### src/rtl/wb_stage_pipelined.sv
// wb_stage_pipelined: MEM/WB pipeline register with byte-lane load filter, gated register-file write and EX forwarding tap.
// Optional WB_RETIRE_COUNTER_EN adds o_wb_retired, a count of retired valid instructions.
module wb_stage_pipelined #(
    parameter int BITS_SIZE      = 32,
    parameter int BITS_REGS      = 5,
    parameter int LINK_REG       = 31,
    parameter int HW_BITS        = 16,
    parameter int BYTE_BITS_SIZE = 8
) (
    input  logic                 i_clk,
    input  logic                 i_reset,
    input  logic                 i_valid,
    input  logic                 i_stall,
    input  logic                 i_flush,
    input  logic                 i_regwrite,
    input  logic                 i_mem_to_reg,
    input  logic                 i_lui,
    input  logic                 i_jal,
    input  logic                 i_zero_extend,
    input  logic [1:0]           i_size_filterL,
    input  logic [1:0]           i_addr_lsb,
    input  logic [BITS_SIZE-1:0] i_dato_mem,
    input  logic [BITS_SIZE-1:0] i_alu,
    input  logic [BITS_SIZE-1:0] i_extension,
    input  logic [BITS_SIZE-1:0] i_pc8,
    input  logic [BITS_REGS-1:0] i_register_dst,
    output logic                 o_wb_write_en,
    output logic [BITS_REGS-1:0] o_wb_register_addr,
    output logic [BITS_SIZE-1:0] o_wb_data_write,
    output logic [BITS_SIZE-1:0] o_wb_data_write_ex,
    output logic                 o_wb_misalign
`ifdef WB_RETIRE_COUNTER_EN
    ,
    output logic [31:0]          o_wb_retired
`endif
);
    localparam logic [BITS_REGS-1:0] LINK = LINK_REG[BITS_REGS-1:0];

    typedef struct packed {
        logic                 valid;
        logic                 regwrite;
        logic                 mem_to_reg;
        logic                 lui;
        logic                 jal;
        logic                 zero_extend;
        logic [1:0]           size;
        logic [1:0]           lsb;
        logic [BITS_SIZE-1:0] dato;
        logic [BITS_SIZE-1:0] alu;
        logic [BITS_SIZE-1:0] ext;
        logic [BITS_SIZE-1:0] pc8;
        logic [BITS_REGS-1:0] dst;
    } mw_t;

    mw_t mw_q, mw_d;
    logic [BYTE_BITS_SIZE-1:0] lane_b;
    logic [HW_BITS-1:0]        lane_h;
    logic [31:0]               lane_w;
    logic                      fill;
    logic [BITS_SIZE-1:0]      filt, data_to_reg, mem_data;

    always_comb begin
        mw_d = i_flush ? mw_t'('0) : i_stall ? mw_q : mw_t'{i_valid, i_regwrite, i_mem_to_reg, i_lui, i_jal,
            i_zero_extend, i_size_filterL, i_addr_lsb, i_dato_mem, i_alu, i_extension, i_pc8, i_register_dst};
    end

    always_ff @(posedge i_clk) begin
        if (!i_reset) mw_q <= '0;
        else          mw_q <= mw_d;
    end

    assign lane_b = mw_q.dato[{mw_q.lsb, 3'b000} +: BYTE_BITS_SIZE];
    assign lane_h = mw_q.dato[{mw_q.lsb[1], 4'b0000} +: HW_BITS];
    assign lane_w = mw_q.dato[31:0];
    assign fill   = ~mw_q.zero_extend &
                    (mw_q.size[1] ? lane_w[31] : mw_q.size[0] ? lane_h[HW_BITS-1] : lane_b[BYTE_BITS_SIZE-1]);

    // Start from the extension fill, then overlay the selected lane.
    always_comb begin
        filt = {BITS_SIZE{fill}};
        if (mw_q.size[1])      filt[31:0]               = lane_w;
        else if (mw_q.size[0]) filt[HW_BITS-1:0]        = lane_h;
        else                   filt[BYTE_BITS_SIZE-1:0] = lane_b;
    end

    assign data_to_reg        = mw_q.lui ? mw_q.ext : filt;
    assign mem_data           = mw_q.mem_to_reg ? data_to_reg : mw_q.alu;
    assign o_wb_data_write_ex = mem_data;
    assign o_wb_data_write    = mw_q.jal ? mw_q.pc8 : mem_data;
    assign o_wb_register_addr = mw_q.jal ? LINK : mw_q.dst;
    assign o_wb_misalign      = mw_q.valid & mw_q.mem_to_reg & ~mw_q.lui & (mw_q.size == 2'b01) & mw_q.lsb[0];
    assign o_wb_write_en      = mw_q.valid & (mw_q.regwrite | mw_q.jal) & (|o_wb_register_addr) & ~o_wb_misalign;

`ifdef WB_RETIRE_COUNTER_EN
    logic [31:0] retired_q, retired_d;

    // A flush still lets the instruction currently in WB retire; only the incoming slot becomes a bubble.
    assign retired_d = retired_q + 32'(mw_q.valid & (i_flush | ~i_stall));

    always_ff @(posedge i_clk) begin
        if (!i_reset) retired_q <= '0;
        else          retired_q <= retired_d;
    end

    assign o_wb_retired = retired_q;
`endif
endmodule
### config.mk
export PLATFORM = asap7
export DESIGN_NAME = wb_stage_pipelined
export DESIGN_NICKNAME = d
export VERILOG_FILES = /design/src/rtl/wb_stage_pipelined.sv
export SDC_FILE = /design/constraint.sdc
export NUM_CORES = 1
export LEC_CHECK = 0
export ABC_AREA = 1
export BUFFER_PORTS_ARGS = -buffer_cell BUFx4_ASAP7_75t_R
export CORE_AREA = 1 1 15.2 16.8
export CORNER = BC
export CTS_BUF_LIST = BUFx4_ASAP7_75t_R BUFx8_ASAP7_75t_R
export DETAILED_ROUTE_END_ITERATION = 10
export DIE_AREA = 0 0 16.2 17.8
export GPL_TIMING_DRIVEN = 0
export PLACE_DENSITY = 0.89
export SYNTH_ARGS = -nofsm -noshare
export SYNTH_HDL_FRONTEND = slang
export SYNTH_SLANG_ARGS = --single-unit
### constraint.sdc
# times in ps, capacitances in fF
create_clock -name i_clk -period 240 [get_ports i_clk]
set_clock_uncertainty 15 [all_clocks]
set_input_delay 36 -clock i_clk [delete_from_list [all_inputs] [get_ports i_clk]]
set_output_delay 36 -clock i_clk [all_outputs]
set_load 3 [all_outputs]
==> flow_summary.ini, run 1 <==
[status]
status = complete, but fails checks
violations = negative setup slack

[pwr]
power_density_nw_per_um2 = 14500
power.total_mw = 2.36
cellLeakagePower_nw = 110
vdd_drop_max_mv = 5.55

[finish]
stdcell_count = 1533
drive_gt1_share_pct = 61.7
mostFrequentLayoutCell = BUFx2
fill_cells = 929
nets = 1551
syn2layout_area_growth_pct = 49.9
n_antenna_cell = 0
mostFrequentLayoutCells = BUFx2, BUFx4, NAND2x1

[global_route]
grt_pass1_wl_um = 5020
grt_pass1_vias = 9979
grt-ovfl-total = 0
grt_start_max_net_pins = 17
grt_use_total_pct = 13.6

[placed_design]
port_buffers = 216
dp.cells = 1195
dpl_worst_slack_ps = -32.8
place_congestion = 0.599
dp.final_hpwl_um = 2240

[sta]
worst_pin_slew_ps = 60.1
hold_violations = 0
rsz0062_at_grt = true
maxSlewViolCount = 0
fin_ws_ps = -71.6
tns_ps = -4120
post-route-period-util_pct = 130
setup_violations = 66
slew-limit-headroom_pct = 81.2
fmax_ghz = 3.21
fin_crit_ps = 312

[clock_network]
clk_pin_slew_ps = 15
htreeDepth = 4
cts_tree = done
cts.sinks = 143
insertion_delay_ps = 60
root_buffer = BUFx4
clk_path_buf_depth = 2
cts_buffers = 17

[floorplanning]
core_area_sq_um = 222
pin_count = 218
die_w_um = 16.2
die_h_um = 17.8
start_util_pct = 49.1
dieArea_sq_um = 288
num_rows = 58

[worst_setup_path]
required_ps = 189
max_stage_delay_ps = 45
critPathCaptureType = output pin
rr_worst_depth = 4
crit_type = flip-flop to output pin
critPathSlowestCell = DFFHQNx1
arrival_ps = 261
start_kind = flip-flop
critPathMaxFanout = 6
path_cells = BUFx3, NOR2x1, OA21x2, OAI21x1, BUFx6f, BUFx3, OAI21x1, AOI21x1, INVx1, BUFx4

[detailed_routing]
via_per_inst = 6.96
avgRoutedWirePerCell_um = 2.19
drc = 0
vias = 10700
dr.pass1.iters = 4
ant_nets = 0
drt_iter0_markers = 289
wirelength_um = 3350

[hold_path]
min_path_cells = 4
min_path_type = input pin to flip-flop

[synth]
synth_warnings = 1
syn_nets = 1010
ys_ff_latch = 143
netlist_instances = 863
synth.distinct_cells = 19
syn_area_per_cell_sq_um = 0.126
ys_seq_area_share_pct = 38.3
synth_area_sq_um = 109

[job]
maxCapViolCount = 0
[layer usage]
layer | wire (um) | share of wire, % | up-vias | GRT usage, %
M6 | 0 | 0 | 0 | 0
M7 | 0 | 0 | - | 0
M1 | - | - | 4004 | -
M5 | 192 | 5.7 | 0 | 5.21
M2 | 1070 | 32 | 5562 | 27.9
M4 | 357 | 11 | 194 | 3.60
M3 | 1730 | 52 | 906 | 29.5
[what timing repair did]
item / in CTS / in global routing
gates resized for setup: 67 / 3
hold endpoints to repair: 143 / 25
gates cloned: 3 / 0
hold buffers: 250 / 36
setup buffers: 14 / 3
pin swaps: 34 / 26
setup endpoints to repair: 66 / 71
[cell usage after synthesis, drive strengths merged]
master / instances / share of area (%)
OA211: 143 / 15
OAI21: 22 / 2.4
NOR2: 42 / 3.4
AO21: 31 / 2.5
AOI21: 84 / 9.0
OA21: 34 / 3.2
AND3: 2 / 0.16
BUF: 75 / 5.2
OR3: 1 / 0.080
DFFHQN: 143 / 38
INV: 67 / 2.9
AND2: 49 / 3.9
AND4: 2 / 0.19
OR2: 1 / 0.080
NAND2: 167 / 13
[worst paths after layout]
| check | from | end | slack [ps] |
|---|---|---|---|
| hold / removal | i_dato_mem[16] | lane_w[16]$_SDFFE_PP0N_ | 7 |
| hold reg to reg | mw_q[30]$_SDFFE_PP0N_ | mw_q[30]$_SDFFE_PP0N_ | 41 |
| setup reg to reg | mw_q[140]$_SDFFE_PP0N_ | mw_q[140]$_SDFFE_PP0N_ | 87 |
| setup / recovery | mw_q[134]$_SDFFE_PP0N_ | o_wb_data_write_ex[9] | -72 |
[worst max-delay path, delay by kind of cell, from the launching register on]
family | cells | cell delay [ps]
buffers and inverters | 5 | 81
AO/OA/AOI/OAI | 4 | 61
flip-flops | 1 | 45
AND/OR/NAND/NOR | 1 | 10
[logic make-up (layout without fill, tap and decap cells)]
family                 count (synthesis)  in the layout  share of synthesized area, %
AOI/OAI and AO/OA                    314            314                          32.4
buffers and inverters                142            696                          8.01
DFF                                  143            143                          38.3
and+or+nand+nor                      264            264                          21.3
[power by group]
| part | internal (mW) | switching (mW) | total, mW |
|---|---|---|---|
| sequential | 0.943 | 0.0351 | 0.978 |
| clock | 0.390 | 0.361 | 0.751 |
| combinational | 0.357 | 0.276 | 0.633 |
| total | 1.69 | 0.672 | 2.36 |
[metrics by stage]
stage          hold slack, ps  utilization [%]  area, sq um
3_5_place_dp             40.7             60.6          134
3_3_place_gp             40.4             60.6          134
4_1_cts                 -12.0             72.3          160
5_1_grt                  5.88             73.6          163
6_report                 6.58             73.6          163
2_1_floorplan            31.7                -          109
[cell type report]
class	count	area [sq um]	area share (%)
Clock buffer	21	3.46	2.12
Sequential cell	143	41.7	25.6
Timing Repair Buffer	522	45.9	28.2
Inverter	67	3.16	1.94
Tap cell	116	3.38	2.07
Buffer	75	5.82	3.57
Multi-Input combinational cell	578	58.8	36.1
Clock inverter	11	0.787	0.483
[registers in the layout, summed over array words and instances, names as in the netlist]
name    cells
mw_q      111
lane_w     32
No activity file was read; power rests on OpenSTA's default activity.
==> run 2: changes to the inputs <==
--- a/config.mk
+++ b/config.mk
@@ -13,7 +13,7 @@
 export DETAILED_ROUTE_END_ITERATION = 10
 export DIE_AREA = 0 0 16.2 17.8
 export GPL_TIMING_DRIVEN = 0
-export PLACE_DENSITY = 0.89
+export PLACE_DENSITY = 0.79
 export SYNTH_ARGS = -nofsm -noshare
 export SYNTH_HDL_FRONTEND = slang
 export SYNTH_SLANG_ARGS = --single-unit
==> flow_summary.ini, run 2 (synthesized netlist as in run 1, its figures left out) <==
[clock_network]
insertion_delay_ps = 59
cts.sinks = 143
cts_tree = done
clk_path_buf_depth = 2
htreeDepth = 4
cts_buffers = 17
root_buffer = BUFx4
clk_pin_slew_ps = 16

[global_route]
grt_start_max_net_pins = 17
grt_use_total_pct = 12.8
grt_pass1_wl_um = 4730
grt-ovfl-total = 0
grt_pass1_vias = 9593

[detailed_routing]
wirelength_um = 3110
avgRoutedWirePerCell_um = 2.03
via_per_inst = 6.64
ant_nets = 0
drt_iter0_markers = 186
vias = 10200
drc = 0
dr.pass1.iters = 4

[sta]
fmax_ghz = 3.15
worst_pin_slew_ps = 58.1
fin_crit_ps = 317
maxSlewViolCount = 0
slew-limit-headroom_pct = 81.9
post-route-period-util_pct = 132
fin_ws_ps = -77.1
hold_violations = 0
holdWs_ps = 9.27
rsz0062_at_grt = true
setup_violations = 66

[worst_setup_path]
path_cells = BUFx3, NOR2x2, OAI21x1, NAND2x1, OAI21x1, BUFx6f, OAI21x1, AOI21x1, AOI21x1, BUFx4f
critPathSlowestCell = DFFHQNx1
arrival_ps = 266
r2r_end = mw_q[140]$_SDFFE_PP0N_
start_kind = flip-flop
required_ps = 189
critPathMaxFanout = 6
reg2reg_from = mw_q[140]$_SDFFE_PP0N_
reg2reg_slack_ps = 87
rr_worst_depth = 4
crit_type = flip-flop to output pin
crit_top_cell = OAI21x1
critPathCaptureType = output pin
max_stage_delay_ps = 46

[finish]
syn2layout_area_growth_pct = 50.6
n_antenna_cell = 0
top_register = mw_q
nets = 1552
mostFrequentLayoutCells = BUFx2, BUFx4, NAND2x1
mostFrequentLayoutCell = BUFx2
final_cell_area_sq_um = 164
multiInputGateArea_sq_um = 59.2
fin_util_pct = 74.0
seq_area_sq_um = 41.7
fill_cells = 1023
drive_gt1_share_pct = 62.1
largest_reg_flops = 111

[floorplanning]
die_w_um = 16.2
num_rows = 58
dieArea_sq_um = 288
die_h_um = 17.8
core_area_sq_um = 222
pin_count = 218
start_util_pct = 49.1

[pwr]
cellLeakagePower_nw = 110
power_density_nw_per_um2 = 14400
vdd_drop_max_mv = 6.04
power.total_mw = 2.36

[placed_design]
dpl_cell_area_sq_um = 134
port_buffers = 216
dp.final_hpwl_um = 2220
place_congestion = 0.588

[status]
status = complete, but fails checks
violations = negative setup slack

[hold_path]
min_from = i_addr_lsb[1]
min_path_cells = 4
min_path_type = input pin to flip-flop
holdPathEnd = mw_q[134]$_SDFFE_PP0N_

[job]
maxCapViolCount = 0
run 2: cell types whose count changed in the layout (fill, tap and decap cells not counted), sizes merged:
cell	previous run	this run
CKINVDC	0	2
INV	78	80
BUF	618	615
run 2: metal layers:
metal / GRT usage [%] / wire (um)
M3: 26.9 / 1580
M2: 27.8 / 1090
M7: 0 / 0
M4: 3.35 / 290
M6: 0 / 0
M5: 4.13 / 147
run 2: power by group:
group / total, mW / switching [mW] / internal [mW]
Clock: 0.754 / 0.400 / 0.354
Combinational: 0.627 / 0.271 / 0.356
Sequential: 0.977 / 0.0345 / 0.942
run 2: critical path: cells and delay by family (launching register included):
kind	cells	cell delay (ps)
AO/OA/AOI/OAI	5	76
buffers and inverters	3	59
flip-flops	1	46
AND/OR/NAND/NOR	2	21
run 2: what timing repair did:
item                                   4_1_cts  5_1_grt
resized for setup                           77       19
hold buffers                               250       36
setup endpoints to repair                   66       71
pin swaps                                   17       20
setup buffers                               14        5
endpoints found under the hold margin      143       18
cloned                                       2        1
run 2: how the worst max path moves through the flow:
stage,start,to,slack [ps]
after floorplan,mw_q[135]$_SDFFE_PP0N_,o_wb_data_write[12],-1
after global placement,mw_q[135]$_SDFFE_PP0N_,o_wb_data_write[12],-33
after detailed placement,mw_q[135]$_SDFFE_PP0N_,o_wb_data_write[12],-34
after CTS,mw_q[135]$_SDFFE_PP0N_,o_wb_data_write[26],-74
after global routing,mw_q[134]$_SDFFE_PP0N_,o_wb_data_write_ex[23],-84
final,mw_q[134]$_SDFFE_PP0N_,o_wb_data_write[12],-77
run 2: stage by stage:
| stage | std cells | setup WS (ps) | TNS (ps) |
|---|---|---|---|
| after floorplan | 863 | -1.27 | -5.07 |
| after global placement | 1195 | -32.8 | -1537 |
| final | 1534 | -77.1 | -4547 |
| after CTS | 1493 | -74.1 | -4328 |
| after detailed placement | 1195 | -34.1 | -1617 |
| after global routing | 1534 | -84.1 | -5046 |
run 2: area by class of cell:
type                       instances  share of cell area [%]
buffer                            75                    3.49
clock buffer                      17                    1.77
clock inverter                    15                    1.09
inverter                          67                    1.92
multi-input combinational        578                    36.1
sequential                       143                    25.5
tap                              116                    2.06
timing repair buffer             523                    28.1
==> run 3: changes to the inputs <==
==> config.mk (replaced) <==
export PLATFORM = asap7
export DESIGN_NAME = wb_stage_pipelined
export DESIGN_NICKNAME = d
export VERILOG_FILES = /design/src/rtl/wb_stage_pipelined.sv
export SDC_FILE = /design/constraint.sdc
export NUM_CORES = 1
export LEC_CHECK = 0
export BUFFER_PORTS_ARGS = -buffer_cell BUFx4_ASAP7_75t_R
export CORE_AREA = 1 1 15.3 16.9
export CORNER = BC
export CTS_BUF_LIST = BUFx4_ASAP7_75t_R BUFx8_ASAP7_75t_R
export DETAILED_ROUTE_END_ITERATION = 10
export DIE_AREA = 0 0 16.3 17.9
export GPL_TIMING_DRIVEN = 0
export PLACE_DENSITY = 0.78
export SYNTH_ARGS = -nofsm -noshare
export SYNTH_HDL_FRONTEND = slang
export SYNTH_SLANG_ARGS = --single-unit
==> flow_summary.ini, run 3 <==
[status]
status = complete, but fails checks
violations = negative setup slack

[detailed_routing]
avgRoutedWirePerCell_um = 2.46
wl_m3_um = 1700
drt-m2-wl_um = 1100
drc = 0
dr.pass1.iters = 4
drt_iter0_markers = 300
wirelength_um = 3450
via_per_inst = 7.54
ant_nets = 0
wl_m4_um = 460
vias = 10600

[worst_setup_path]
critPathCaptureType = output pin
start_kind = flip-flop
reg2reg_slack_ps = 98
rr_worst_depth = 4
arrival_ps = 261
r2r_end = mw_q[140]$_SDFFE_PP0N_
critPathMaxFanout = 5
crit_type = flip-flop to output pin
reg2reg_from = mw_q[140]$_SDFFE_PP0N_
required_ps = 189

[sta]
setup_violations = 66
worst_pin_slew_ps = 49.3
tns_ps = -3990
fmax_ghz = 3.20
hold_violations = 0
slew-limit-headroom_pct = 84.6
maxSlewViolCount = 0
rsz0062_at_grt = true
fin_crit_ps = 312
fin_ws_ps = -72.2
post-route-period-util_pct = 130

[finish]
final_cell_area_sq_um = 158
n_antenna_cell = 0
top_register = mw_q
mostFrequentLayoutCells = BUFx2, OA211x2, BUFx4
nets = 1420
mostFrequentLayoutCell = BUFx2
stdcell_count = 1402
largest_reg_flops = 111
syn2layout_area_growth_pct = 44.1
drive_gt1_share_pct = 65.0

[clock_network]
clk_pin_slew_ps = 14
root_buffer = BUFx4
clk_path_buf_depth = 2
htreeDepth = 4
cts_buffers = 17
insertion_delay_ps = 60
cts.sinks = 143
cts_tree = done

[global_route]
grt_pass1_vias = 9603
grt_use_total_pct = 13.8
grt_start_max_net_pins = 17
grt_pass1_wl_um = 5030
grt-ovfl-total = 0

[synth]
ys_seq_area_share_pct = 38.1
synth_xor_xnor_area_share_pct = 0
synth_top_cells_by_count = OA211x2, DFFHQNx1, NAND2x1
yosysMostFrequentCell = OA211x2
synth_warnings = 1
async_flop_share_pct = 0
synth_ff_type = DFFHQNx1
netlist_instances = 851
yosysTopAreaCellShare_pct = 38.1
syn_area_per_cell_sq_um = 0.128
synth.distinct_cells = 30
synth_fa_ha_area_share_pct = 0
synth_comb_area_leader = compound AO/OA/AOI/OAI gates
synth_area_sq_um = 109
ys_ff_latch = 143
yosys-top-cells-area = DFFHQNx1, OA211x2, NAND2x1
synth_area_leader_cell = DFFHQNx1
syn_nets = 998
synth_compound_area_share_pct = 35.1
yosys.area_share.simple_pct = 17.7

[floorplanning]
dieArea_sq_um = 292
core_area_sq_um = 223
pin_count = 218
start_util_pct = 49.0
die_w_um = 16.3
num_rows = 58
die_h_um = 17.9

[placed_design]
port_buffers = 217
dpl_cell_area_sq_um = 135
dp.cells = 1184
place_congestion = 0.622
dpl_worst_slack_ps = -21.6
dp.final_hpwl_um = 2540

[pwr]
power.total_mw = 2.35
cellLeakagePower_nw = 112
vdd_drop_max_mv = 5.89
power_density_nw_per_um2 = 14900

[hold_path]
holdPathEnd = mw_q[65]$_SDFFE_PP0N_
min_from = i_extension[28]
min_path_type = input pin to flip-flop
min_path_cells = 5

[job]
maxCapViolCount = 0
-- run 3: repair_timing --
action,CTS,global route
hold endpoints to repair,79,0
gates resized for setup,112,40
hold buffers,157,0
gates cloned,2,1
setup endpoints to repair,71,71
pin swaps,42,46
setup buffers,25,8
-- run 3: power breakdown --
| part | leakage (nW) | total, mW | switching (mW) | internal [mW] |
|---|---|---|---|---|
| clock network | 3.76 | 0.784 | 0.403 | 0.381 |
| registers | 23.5 | 0.974 | 0.0320 | 0.942 |
| logic | 85.1 | 0.589 | 0.242 | 0.348 |
| total | 112 | 2.35 | 0.676 | 1.67 |
-- run 3: stage by stage --
| step | util (%) | hold WS [ps] |
|---|---|---|
| after floorplan | - | 31.7 |
| after global placement | 60.4 | 33.3 |
| final | 70.6 | 1.60 |
| after detailed placement | 60.4 | 34.2 |
| after CTS | 69.7 | 1.81 |
| after global routing | 70.6 | 0.703 |
-- run 3: worst max-delay path by stage --
stage	startpoint	slack [ps]	endpoint	depth (start not counted)
4_1_cts	mw_q[135]$_SDFFE_PP0N_	-70	o_wb_data_write[29]	8
6_report	mw_q[135]$_SDFFE_PP0N_	-72	o_wb_data_write[20]	7
5_1_grt	mw_q[134]$_SDFFE_PP0N_	-78	o_wb_data_write[29]	8
2_1_floorplan	mw_q[135]$_SDFFE_PP0N_	3	o_wb_data_write[10]	6
3_5_place_dp	mw_q[135]$_SDFFE_PP0N_	-22	o_wb_data_write[10]	7
3_3_place_gp	mw_q[135]$_SDFFE_PP0N_	-21	o_wb_data_write[10]	7
-- run 3: logic make-up (layout without fill, tap and decap cells) --
kind of cell / count (synthesis) / in the layout
AND/OR/NAND/NOR: 220 / 220
flip-flops: 143 / 143
AO/OA/AOI/OAI: 333 / 333
buffers and inverters: 155 / 590
-- run 3: layer usage --
layer | track usage (%) | vias to the layer above
M1 | - | 3878
M2 | 30.1 | 5482
M3 | 28.5 | 999
M4 | 4.04 | 204
M5 | 4.79 | 6
M6 | 0 | 2
M7 | 0 | -
-- run 3: area by class of cell --
class                   instances  area (sq um)
clock buffers                  19          3.18
inverters                      69          3.13
multi-input cells             553          58.5
plain buffers                  79          6.72
clock inverters                13          1.71
fillers                      1074          65.7
repair buffers                410          39.2
well taps                     116          3.38
flip-flops and latches        143          41.7
-- run 3: critical path, cell delays in order (launching register included) --
cell and delay (ps):
DFFHQNx2 51, AND2x4 19, OA211x2 28, OA211x2 31, BUFx6f 18, OA21x2 19, AO21x2 19, BUFx6f 13
